--- config.mk ---
export PLATFORM = asap7
export DESIGN_NAME = branch_update_scheduler
export DESIGN_NICKNAME = d
export VERILOG_FILES = /design/src/rtl/branch_update_scheduler.sv
export SDC_FILE = /design/constraint.sdc
export NUM_CORES = 1
export LEC_CHECK = 0
export BUFFER_PORTS_ARGS = -buffer_cell BUFx2_ASAP7_75t_R
export CAP_MARGIN = 10
export CORE_MARGIN = 1
export CORE_UTILIZATION = 25
export CORNER = BC
export DETAILED_ROUTE_END_ITERATION = 8
export SYNTH_ARGS = -nofsm -noshare
export SYNTH_HDL_FRONTEND = slang
export SYNTH_SLANG_ARGS = --single-unit
--- constraint.sdc ---
# times in ps, capacitances in fF
create_clock -name clk -period 240 [get_ports clk]
set_input_delay 24 -clock clk [delete_from_list [all_inputs] [get_ports clk]]
set_output_delay 24 -clock clk [all_outputs]
set_load 1 [all_outputs]
--- src/rtl/branch_update_scheduler.sv ---
// ============================================================================
// Module   : branch_update_scheduler
// Purpose  : Queues EX branch resolutions and issues at most one predictor/BTB
//            update per cycle. Optional macro BUPD_BYPASS_EN adds a same-cycle
//            issue path when the queue is idle and empty.
// Revision : 1.0 - initial release
// ============================================================================
`default_nettype none

module branch_update_scheduler #(
    parameter int DATA_WIDTH = 32,
    parameter int DEPTH      = 4,
    parameter int CNT_WIDTH  = 3
) (
    input  logic                  clk,
    input  logic                  rst,
    input  logic                  in_valid,
    output logic                  in_ready,
    input  logic                  in_is_cond,
    input  logic                  in_taken,
    input  logic [DATA_WIDTH-1:0] in_pc,
    input  logic [DATA_WIDTH-1:0] in_target,
    input  logic                  flush,
    output logic                  update_predictor,
    output logic                  update_btb,
    output logic                  actually_taken,
    output logic [DATA_WIDTH-1:0] resolved_pc,
    output logic [DATA_WIDTH-1:0] resolved_pc_target,
    output logic [CNT_WIDTH-1:0]  count
);

    localparam int c_PTR_W   = $clog2(DEPTH);
    localparam int c_ENTRY_W = 2 * DATA_WIDTH + 2;
    localparam logic [CNT_WIDTH-1:0] c_FULL = CNT_WIDTH'(DEPTH);
    localparam logic [CNT_WIDTH-1:0] c_ONE  = CNT_WIDTH'(1);

    localparam logic [1:0] c_IDLE  = 2'd0;
    localparam logic [1:0] c_DRAIN = 2'd1;
    localparam logic [1:0] c_FLUSH = 2'd2;

    logic [c_ENTRY_W-1:0]  r_mem [DEPTH];
    logic [c_PTR_W-1:0]    r_wptr;
    logic [c_PTR_W-1:0]    r_rptr;
    logic [CNT_WIDTH-1:0]  r_count;
    logic [1:0]            r_state;
    logic                  r_upd_pred;
    logic                  r_upd_btb;
    logic                  r_taken;
    logic [DATA_WIDTH-1:0] r_pc;
    logic [DATA_WIDTH-1:0] r_tgt;

    logic                  w_in_ready;
    logic                  w_bypass;
    logic                  w_push;
    logic                  w_pop;
    logic [c_ENTRY_W-1:0]  w_head;

    assign w_in_ready = (r_count < c_FULL) && (r_state != c_FLUSH);

`ifdef BUPD_BYPASS_EN
    // IDLE implies an empty queue, so the incoming entry can go straight out.
    assign w_bypass = in_valid && (r_state == c_IDLE) && !flush;
`else
    assign w_bypass = 1'b0;
`endif

    assign w_push = in_valid && w_in_ready && !flush && !w_bypass;
    assign w_pop  = (r_state == c_DRAIN) && (r_count != '0) && !flush;
    assign w_head = r_mem[r_rptr];

    always_ff @(posedge clk) begin
        if (w_push) begin
            r_mem[r_wptr] <= {in_is_cond, in_taken, in_pc, in_target};
        end
    end

    always_ff @(posedge clk) begin
        if (rst) begin
            r_wptr  <= '0;
            r_rptr  <= '0;
            r_count <= '0;
            r_state <= c_IDLE;
        end else if (flush) begin
            r_wptr  <= '0;
            r_rptr  <= '0;
            r_count <= '0;
            r_state <= c_FLUSH;
        end else begin
            if (w_push) begin
                r_wptr <= r_wptr + 1'b1;
            end
            if (w_pop) begin
                r_rptr <= r_rptr + 1'b1;
            end
            if (w_push && !w_pop) begin
                r_count <= r_count + 1'b1;
            end else if (w_pop && !w_push) begin
                r_count <= r_count - 1'b1;
            end
            case (r_state)
                c_IDLE:  if (w_push) r_state <= c_DRAIN;
                c_DRAIN: if (w_pop && !w_push && (r_count == c_ONE)) r_state <= c_IDLE;
                default: r_state <= c_IDLE;
            endcase
        end
    end

    always_ff @(posedge clk) begin
        if (rst) begin
            r_upd_pred <= 1'b0;
            r_upd_btb  <= 1'b0;
            r_taken    <= 1'b0;
            r_pc       <= '0;
            r_tgt      <= '0;
        end else if (w_pop) begin
            r_upd_pred <= w_head[c_ENTRY_W-1];
            r_upd_btb  <= w_head[c_ENTRY_W-2];
            r_taken    <= w_head[c_ENTRY_W-2];
            r_pc       <= w_head[2*DATA_WIDTH-1:DATA_WIDTH];
            r_tgt      <= w_head[DATA_WIDTH-1:0];
        end else begin
            r_upd_pred <= 1'b0;
            r_upd_btb  <= 1'b0;
            // A bypassed entry leaves its data on the outputs once issued.
            if (w_bypass) begin
                r_taken <= in_taken;
                r_pc    <= in_pc;
                r_tgt   <= in_target;
            end
        end
    end

    assign in_ready           = w_in_ready;
    assign count              = r_count;
    assign update_predictor   = w_bypass ? in_is_cond : r_upd_pred;
    assign update_btb         = w_bypass ? in_taken   : r_upd_btb;
    assign actually_taken     = w_bypass ? in_taken   : r_taken;
    assign resolved_pc        = w_bypass ? in_pc      : r_pc;
    assign resolved_pc_target = w_bypass ? in_target  : r_tgt;

endmodule

`default_nettype wire

==> impl_metrics.env, run 1 <==
export IMPL_yosys_area_top_type_share=0.468
export IMPL_drc=0
export IMPL_syn_num_nets=1716
export IMPL_relSlewSlack=0.569
export IMPL_synthCells=1646
export IMPL_async_flop_share=0
export IMPL_dp_cells=1990
export IMPL_place_congestion=0.535
export IMPL_nNetsFinal=2099
export IMPL_yosysSeqAreaShare=0.468
export IMPL_worst_slack_ps=7.02
export IMPL_grt_overflow=0
export IMPL_drtIter0Drc=331
export IMPL_tightest_slew_ps=138
export IMPL_period_needed_ps=233
export IMPL_fin_cells=2311
export IMPL_fin_hold_ws_ps=4.58
export IMPL_drive_gt1_frac=0.441
export IMPL_place_ws_ps=22.5
export IMPL_cts_resized=0
export IMPL_finClkSkew_ps=9.36
export IMPL_clockRootBuffer="BUFx8"
export IMPL_slew_violations=0
export IMPL_hold_path_class="primary input to register"
export IMPL_nFillCells=3775
export IMPL_hpwl_um=3030
export IMPL_htreeDepth=1
export IMPL_p_seq_frac=0.507
export IMPL_switchingPower_mw=1.29
export IMPL_start_kind="register"
export IMPL_swShare=0.242
export IMPL_portBuffers=140
export IMPL_core_um2=842
export IMPL_synth_warnings=1
export IMPL_finalSetupViolCount=0
export IMPL_crit_fanout=44
export IMPL_p_comb_frac=0.158
export IMPL_synth_ff_type="DFFHQNx1"
export IMPL_status="completed"
export IMPL_cts_tree="done"
export IMPL_clkPwrFrac=0.335
export IMPL_routed_wl_um=4720
export IMPL_hold_violations=0
export IMPL_grt_pass1_vias=14400
export IMPL_grt_pass1_wl_um=7320
export IMPL_clkTransAtPathRegs_ps=14
export IMPL_fmax_mhz=4290
export IMPL_rsz0062_at_grt="yes"
export IMPL_boundaryPins=141
export IMPL_timing_critical_path_to_type="register"
export IMPL_fin_crit_sh=0.971
export IMPL_die_width_um=31.2
export IMPL_dpl_cell_area_um2=227
export IMPL_clock_path_buffers=3
export IMPL_wl_per_cell_um=2.04
export IMPL_clock_latency_ps=74
export IMPL_synth_avg_cell_area_um2=0.129
export IMPL_clkSinkCount=342
export IMPL_ys_top_cells_by_area="DFFHQNx1 (47%), OA211x2 (11%), NOR2x1 (8.3%)"
export IMPL_via_per_inst=6.51
export IMPL_setup_tns_ps=0
export IMPL_yosys_area_top_type="DFFHQNx1"
export IMPL_vias=15000
export IMPL_final_area_um2=257
export IMPL_p_leak_nw=174
export IMPL_power_density_nw_per_um2=20900
export IMPL_fp_row_count=107
export IMPL_grtUsageTotal=0.0577
export IMPL_cts_buffers=21
export IMPL_syn2layout_area_growth_pct=20.5
export IMPL_die_y_um=31.2
export IMPL_worst_ep_required_time_ps=304
export IMPL_syn_area_um2=213
export IMPL_dieArea_um2=973
export IMPL_ant_nets=0
export IMPL_diodes=0
export IMPL_first_pass_iters=4
export IMPL_maxCapViolations=0
export IMPL_p_int_mw=4.06
export IMPL_yosysUniqueCellTypes=22
export IMPL_ys_ff_latch=342
export IMPL_start_util=0.253
export IMPL_path_class="register to register"
export IMPL_arrival_ps=297
export IMPL_vdd_drop_max_uv=6530
export IMPL_grt_max_degree=57
## worst paths after layout
path	startpoint	end	slack (ps)	depth (start not counted)
worst max-delay path	count[2]	r_mem[1][60]	7	7
worst min-delay path	in_target[19]	r_mem[0][19]	5	5
worst max register to register	count[2]	r_mem[1][60]	7	7
worst min register to register	r_rptr[0]	r_rptr[0]	49	2
## power groups by stage
stage / registers [mW] / clock network [mW] / logic (mW)
after floorplan: 2.77 / 0 / 0.634
after global placement: 2.78 / 0 / 0.700
after detailed placement: 2.78 / 0 / 0.711
after CTS: 2.72 / 1.82 / 0.846
after global routing: 2.72 / 1.88 / 0.893
final: 2.71 / 1.79 / 0.848
## layout make-up
type,count,area (µm²),area share
multi-input cells,971,92.5,0.360
well taps,268,7.81,0.0304
clock inverters,5,0.962,0.00375
inverters,210,9.26,0.0361
repair buffers,483,38.1,0.149
flip-flops and latches,342,99.8,0.389
clock buffers,32,8.28,0.0323
## worst max-delay path, stage by stage (launching register included)
cell and delay (ps):
DFFHQNx1 44, INVx3 10, AO21x2 24, INVx3 10, AND4x2 35, BUFx24 23, NOR2x1 17, AO21x2 21
## cell usage after synthesis (3+ instances only)
cell      count
OR3x1        67
AND3x1        7
OR4x1         3
AND4x1        4
BUFx2        69
AO21x1      182
AO21x2       87
OA21x2        8
NAND2x1     135
OA211x2     198
NOR2x1      203
DFFHQNx1    342
AND2x2       73
BUFx6f        8
INVx1       208
BUFx12f       9
BUFx3        37
## per-stage QoR
stage | power, mW | utilization
3_3_place_gp | 3.48 | 0.269
2_1_floorplan | 3.40 | -
4_1_cts | 5.39 | 0.305
6_report | 5.35 | 0.305
5_1_grt | 5.49 | 0.305
3_5_place_dp | 3.49 | 0.269
## cells by family (layout without fill, tap and decap cells)
family | after synthesis | count (layout) | synth area share
flip-flops | 342 | 342 | 0.468
buffers and inverters | 333 | 730 | 0.0987
XOR/XNOR | 2 | 2 | 0.00150
AND/OR/NAND/NOR | 493 | 493 | 0.203
AO/OA/AOI/OAI | 476 | 476 | 0.229
## metal layers
layer,GRT usage,up-vias,share of wire,routed length [µm]
M3,0.120,652,0.48,2270
M5,0.0110,0,0.025,117
M7,0,-,0,0
M1,-,6145,-,-
M2,0.136,8144,0.42,1990
M4,0.0122,106,0.072,338
M6,0,0,0,0
## layout by cell type (no fill, tap or decap), types with 2 or more instances in the layout
cell type	netlist	routed
BUFx12	0	2
INVx3	2	3
AND3x1	7	6
BUFx24	0	4
AO21x1	182	182
AND4x2	0	3
BUFx4f	0	3
OR4x2	0	2
DFFHQNx1	342	340
OA211x2	198	198
OA21x2	8	8
BUFx3	37	35
INVx1	208	207
BUFx6f	8	23
BUFx8	0	3
AO21x2	87	87
BUFx16f	0	18
AND2x2	73	73
NOR2x1	203	202
NAND2x1	135	135
OR3x1	67	67
BUFx2	69	427
CKINVDCx5p33	0	2
## flip-flops by register name, indices dropped and copies added (netlist names), named ones only
name and cells:
r_upd_btb 1, r_wptr 2, r_rptr 2, r_mem 264, r_upd_pred 1, r_tgt 32, r_pc 32, r_state 2
r_taken 1, count 3
## what timing repair did
| action | in CTS | in global routing |
|---|---|---|
| setup buffers | 0 | 1 |
| endpoints found under the setup margin | 0 | 10 |
| hold buffers | 283 | 0 |
| hold endpoints to repair | 276 | 0 |
Power figures use the tool's default switching activity.
==> inputs of run 2 (changes only) <==
--- a/config.mk
+++ b/config.mk
@@ -9,7 +9,8 @@
 export CAP_MARGIN = 10
 export CORE_MARGIN = 1
-export CORE_UTILIZATION = 25
+export CORE_UTILIZATION = 46
 export CORNER = BC
 export DETAILED_ROUTE_END_ITERATION = 8
+export PLACE_DENSITY = 0.74
 export SYNTH_ARGS = -nofsm -noshare
 export SYNTH_HDL_FRONTEND = slang
==> constraint.sdc (replaced) <==
# times in ps, capacitances in fF
create_clock -name clk -period 240 [get_ports clk]
set_input_delay 24 -clock clk [delete_from_list [all_inputs] [get_ports clk]]
set_output_delay 24 -clock clk [all_outputs]
set_load 2 [all_outputs]
==> run 2 against run 1 <==
The flow now finishes with violations (negative setup slack). Worst setup slack got worse by 42 ps. Via count fell by 1.8%. Clock power fell by 4%. Hold slack got worse by 1.7 ps. Critical path type unchanged. Critical endpoint is now r_mem[3][41]. Largest cell class unchanged. Highest routed layer unchanged.
==> impl_metrics.env, run 2 (synthesis gave the netlist of run 1 again) <==
export IMPL_setup_tns_ps=-504
export IMPL_crit_fanout=50
export IMPL_vdd_drop_max_uv=10400
export IMPL_nNetsFinal=2056
export IMPL_dieArea_um2=553
export IMPL_clkTransAtPathRegs_ps=13
export IMPL_finClkSkew_ps=7.51
export IMPL_place_congestion=0.534
export IMPL_fmax_mhz=3640
export IMPL_hold_depth=4
export IMPL_arrival_ps=333
export IMPL_swShare=0.237
export IMPL_hpwl_um=2530
export IMPL_vias=14800
export IMPL_diodes=0
export IMPL_fp_row_count=79
export IMPL_cp_num_cells=9
export IMPL_critPathBufInv=5
export IMPL_first_pass_iters=4
export IMPL_rr_worst_depth=9
export IMPL_die_width_um=23.5
export IMPL_final_cell_mix="BUFx2 (404), DFFHQNx1 (341), INVx1 (208)"
export IMPL_drtIter0Drc=320
export IMPL_grt_max_degree=91
export IMPL_htreeDepth=1
export IMPL_cts_buffers=19
export IMPL_fin_cells=2156
export IMPL_die_y_um=23.5
export IMPL_grtUsageTotal=0.0882
export IMPL_finalPower_mw=5.26
export IMPL_clock_path_buffers=3
export IMPL_slew_violations=0
export IMPL_clkPwrFrac=0.326
export IMPL_timing_critical_path_to_type="register"
export IMPL_hold_path_class="primary input to register"
export IMPL_worst_ep_required_time_ps=298
export IMPL_p_comb_frac=0.159
export IMPL_period_needed_ps=275
export IMPL_path_class="register to register"
export IMPL_final_common_cell="BUFx2"
export IMPL_syn2layout_area_growth_pct=17.4
export IMPL_grt_pass1_wl_um=6610
export IMPL_routed_wl_um=4180
export IMPL_dpl_cell_area_um2=221
export IMPL_clock_latency_ps=69
export IMPL_p_seq_frac=0.516
export IMPL_drive_gt1_frac=0.427
export IMPL_drc=0
export IMPL_via_per_inst=6.85
export IMPL_hold_violations=0
export IMPL_largestRegisters="r_mem (264), r_pc (32), r_tgt (32)"
export IMPL_power_density_nw_per_um2=21000
export IMPL_tightest_slew_ps=161
export IMPL_start_util=0.465
export IMPL_finalSetupViolCount=36
export IMPL_nFillCells=2257
export IMPL_dp_cells=1854
export IMPL_relSlewSlack=0.497
export IMPL_maxCapViolations=0
export IMPL_cpLargestDelayFamily="buffers and inverters"
export IMPL_largest_register_ffs=264
export IMPL_rsz0062_at_grt="yes"
export IMPL_grt_pass1_vias=13600
export IMPL_p_leak_nw=171
export IMPL_final_area_um2=250
export IMPL_grt_overflow=0
export IMPL_portBuffers=140
export IMPL_cpPeakStageDelay_ps=47
export IMPL_boundaryPins=141
export IMPL_cp_cell_sequence="INVx3 -> AO21x2 -> INVx3 -> BUFx3 -> AND2x2 -> AND3x2 -> BUFx10 -> AO21x2 -> BUFx2"
export IMPL_cts_tree="done"
export IMPL_clkSinkCount=342
export IMPL_core_um2=458
export IMPL_start_kind="register"
export IMPL_clockRootBuffer="BUFx8"
export IMPL_failed_checks="negative setup slack"
export IMPL_place_ws_ps=27.0
export IMPL_regMostFlops="r_mem"
export IMPL_cp_slowest_cell="DFFHQNx1"
export IMPL_status="complete, but fails checks"
export IMPL_switchingPower_mw=1.25
export IMPL_wl_per_cell_um=1.94
export IMPL_p_int_mw=4.01
export IMPL_ant_nets=0
export IMPL_worst_slack_ps=-34.8
export IMPL_fin_crit_sh=1.14
-- run 2: cell types whose count changed in the layout (fill, tap and decap cells not counted), moves of 2 or more --
cell,previous run,this run
BUFx12,2,7
BUFx2,427,404
BUFx3,35,20
BUFx4f,3,1
BUFx6f,23,11
CKINVDCx5p33,2,0
-- run 2: what timing repair did --
item,CTS,global route
hold endpoints to repair,276,3
setup buffers,0,3
endpoints found under the setup margin,0,21
resized for setup,0,3
hold buffers,263,1
-- run 2: power by group through the flow --
| stage | Clock, mW | Sequential, mW | Combinational [mW] |
|---|---|---|---|
| after global placement | 0 | 2.78 | 0.694 |
| after CTS | 1.73 | 2.72 | 0.828 |
| after global routing | 1.78 | 2.73 | 0.875 |
| after detailed placement | 0 | 2.78 | 0.704 |
| final | 1.71 | 2.71 | 0.835 |
| after floorplan | 0 | 2.77 | 0.634 |
-- run 2: area by class of cell --
cell class	instances	area (µm²)	area share
clock buffer	28	7.84	0.0314
clock inverter	5	0.714	0.00286
inverter	210	9.24	0.0370
multi-input combinational	971	92.6	0.370
sequential	342	99.8	0.399
tap	158	4.61	0.0184
timing repair buffer	442	35.4	0.142
-- run 2: layer usage --
metal / vias up / wire length, µm / share of wire / track usage
M1: 6057 / - / - / -
M2: 7887 / 1700 / 0.41 / 0.212
M3: 740 / 2000 / 0.48 / 0.181
M4: 93 / 378 / 0.090 / 0.0178
M5: 0 / 105 / 0.025 / 0.0178
M6: 0 / 0 / 0 / 0
M7: - / 0 / 0 / 0
-- run 2: worst paths after layout --
path / from / endpoint / slack [ps]
setup reg to reg: count[2] / r_mem[3][41] / -35
setup / recovery: count[2] / r_mem[3][41] / -35
hold reg to reg: r_rptr[0] / register / 47
hold / removal: in_pc[3] / r_mem[1][35] / 3
-- run 2: tightest hold or removal path, stage by stage --
cell    delay [ps]
BUFx2           12
BUFx2           13
BUFx2           15
AO21x1          15
-- run 2: metrics by stage --
step,utilization,hold slack [ps]
floorplan,-,27.0
global placement,0.483,43.3
detailed placement,0.483,43.5
CTS,0.543,0.256
global route,0.546,0.193
finish,0.546,2.92
==> inputs of run 3 (changes only) <==
Settings changed: CORE_UTILIZATION 46 to 60, PLACE_DENSITY 0.74 to 0.9.
==> run 3 against run 2 <==
The flow now finishes without violations. First-iteration DRC count grew 40%. Die area shrank 21%. Sequential cell count is the same. Maximum frequency grew 19%. Cell count grew 1.2%. Global-route usage grew 3.1 points. Critical path type unchanged. Largest power group unchanged.
==> impl_metrics.env, run 3 (synthesis gave the netlist of run 1 again) <==
export IMPL_status="completed"
export IMPL_clock_latency_ps=73
export IMPL_maxCapViolations=0
export IMPL_clockRootBuffer="BUFx4"
export IMPL_arrival_ps=297
export IMPL_die_y_um=20.8
export IMPL_via_per_inst=7.03
export IMPL_fin_cells=2182
export IMPL_nFillCells=1449
export IMPL_crit_start="count[2]"
export IMPL_period_needed_ps=230
export IMPL_hold_path_class="primary input to register"
export IMPL_wl_per_cell_um=1.98
export IMPL_finalPower_mw=5.24
export IMPL_clkSinkCount=342
export IMPL_clkPwrFrac=0.315
export IMPL_relSlewSlack=0.701
export IMPL_portBuffers=140
export IMPL_grt_max_degree=91
export IMPL_dp_cells=1840
export IMPL_rr_worst_depth=8
export IMPL_p_leak_nw=169
export IMPL_hold_violations=0
export IMPL_drive_gt1_frac=0.441
export IMPL_worst_ep_required_time_ps=307
export IMPL_cp_slowest_cell="DFFHQNx1"
export IMPL_cpPeakStageDelay_ps=46
export IMPL_ant_nets=0
export IMPL_hpwl_um=2490
export IMPL_vias=15300
export IMPL_p_comb_frac=0.165
export IMPL_start_util=0.609
export IMPL_critPathBufInv=4
export IMPL_rr_startpoint="count[2]"
export IMPL_grt_overflow=0
export IMPL_place_congestion=0.555
export IMPL_cpLargestDelayFamily="buffers and inverters"
export IMPL_use_m2=0.255
export IMPL_routed_wl_um=4330
export IMPL_power_density_nw_per_um2=20900
export IMPL_drc=0
export IMPL_cp_cell_sequence="INVx3 -> AO21x2 -> INVx3 -> AND4x2 -> BUFx6f -> NOR2x1 -> AO21x2 -> BUFx2"
export IMPL_rsz0062_at_grt="no"
export IMPL_largest_register_ffs=264
export IMPL_fin_crit_sh=0.960
export IMPL_fp_row_count=69
export IMPL_use_m4=0.0288
export IMPL_cts_tree="done"
export IMPL_diodes=0
export IMPL_endpoint="r_mem[1][48]"
export IMPL_syn2layout_area_growth_pct=17.6
export IMPL_grt_pass1_vias=14700
export IMPL_clkTransAtPathRegs_ps=13
export IMPL_cp_num_cells=8
export IMPL_cts_buffers=39
export IMPL_die_width_um=20.8
export IMPL_p_int_mw=4.00
export IMPL_tightest_slew_ps=95.5
export IMPL_switchingPower_mw=1.24
export IMPL_wl_m3_um=2250
export IMPL_swShare=0.236
export IMPL_fmax_mhz=4340
export IMPL_regMostFlops="r_mem"
export IMPL_finClkSkew_ps=4.91
export IMPL_grtUsageTotal=0.119
export IMPL_p_seq_frac=0.520
export IMPL_grt_busiest_layer="M3"
export IMPL_clock_path_buffers=3
export IMPL_largestRegisters="r_mem (264), r_pc (32), r_tgt (32)"
export IMPL_final_common_cell="BUFx2"
export IMPL_vdd_drop_max_uv=7070
export IMPL_drtIter0Drc=449
export IMPL_finalSetupViolCount=0
export IMPL_reg2reg_to="r_mem[1][48]"
export IMPL_first_pass_iters=4
export IMPL_start_kind="register"
export IMPL_final_cell_mix="BUFx2 (431), DFFHQNx1 (341), INVx1 (208)"
export IMPL_slew_violations=0
export IMPL_use_m3=0.265
export IMPL_dieArea_um2=435
export IMPL_crit_fanout=46
export IMPL_timing_critical_path_to_type="register"
export IMPL_m2_length_um=1450
export IMPL_htreeDepth=2
export IMPL_wl_m4_um=478
export IMPL_path_class="register to register"
export IMPL_grt_pass1_wl_um=6910
export IMPL_nNetsFinal=2088
export IMPL_core_um2=350
export IMPL_reg2reg_slack_ps=10
export IMPL_boundaryPins=141
export IMPL_setup_tns_ps=0
## run 3: per-layer routing
| metal | vias up | share of wire |
|---|---|---|
| M6 | 0 | 0 |
| M2 | 8068 | 0.34 |
| M5 | 2 | 0.033 |
| M7 | - | 0 |
| M3 | 970 | 0.52 |
| M4 | 164 | 0.11 |
| M1 | 6135 | - |
## run 3: tightest hold or removal path, delay by kind of cell
kind / cells / cell delay, ps
AOI/OAI and AO/OA: 1 / 15
buffers and inverters: 4 / 49
## run 3: timing repair
action,CTS,global route
resized for setup,0,4
setup buffers,0,2
setup endpoints to repair,0,43
hold endpoints to repair,276,0
hold buffers,271,0
## run 3: power by group through the flow
stage | combinational (mW) | clock (mW) | sequential [mW]
floorplan | 0.634 | 0 | 2.77
global placement | 0.692 | 0 | 2.78
detailed placement | 0.706 | 0 | 2.78
CTS | 0.850 | 1.65 | 2.72
global route | 0.904 | 1.72 | 2.73
finish | 0.866 | 1.65 | 2.72
## run 3: through the flow
step / setup WS [ps] / hold slack [ps] / cell area (µm²) / util
floorplan: 43.9 / 27.0 / 213 / -
global placement: 33.6 / 43.3 / 221 / 0.630
detailed placement: 28.6 / 43.4 / 221 / 0.630
CTS: 18.7 / 0.561 / 250 / 0.713
global route: 3.65 / 0.419 / 251 / 0.716
finish: 9.59 / 3.83 / 251 / 0.716
## run 3: cell type report
type | count | area (µm²) | area share
clock buffers | 67 | 9.08 | 0.0362
inverters | 210 | 9.24 | 0.0369
multi-input cells | 971 | 92.7 | 0.370
flip-flops and latches | 342 | 99.8 | 0.398
well taps | 138 | 4.02 | 0.0161
repair buffers | 454 | 35.8 | 0.143
## run 3: worst min-delay path by stage
| stage | start | to | depth (start not counted) |
|---|---|---|---|
| detailed placement | in_pc[3] | r_mem[0][35] | 2 |
| CTS | flush | r_wptr[1] | 4 |
| global route | in_pc[30] | r_mem[2][62] | 5 |
| floorplan | flush | r_state[1] | 1 |
| global placement | in_pc[3] | r_mem[0][35] | 2 |
| finish | in_target[17] | r_mem[3][17] | 5 |
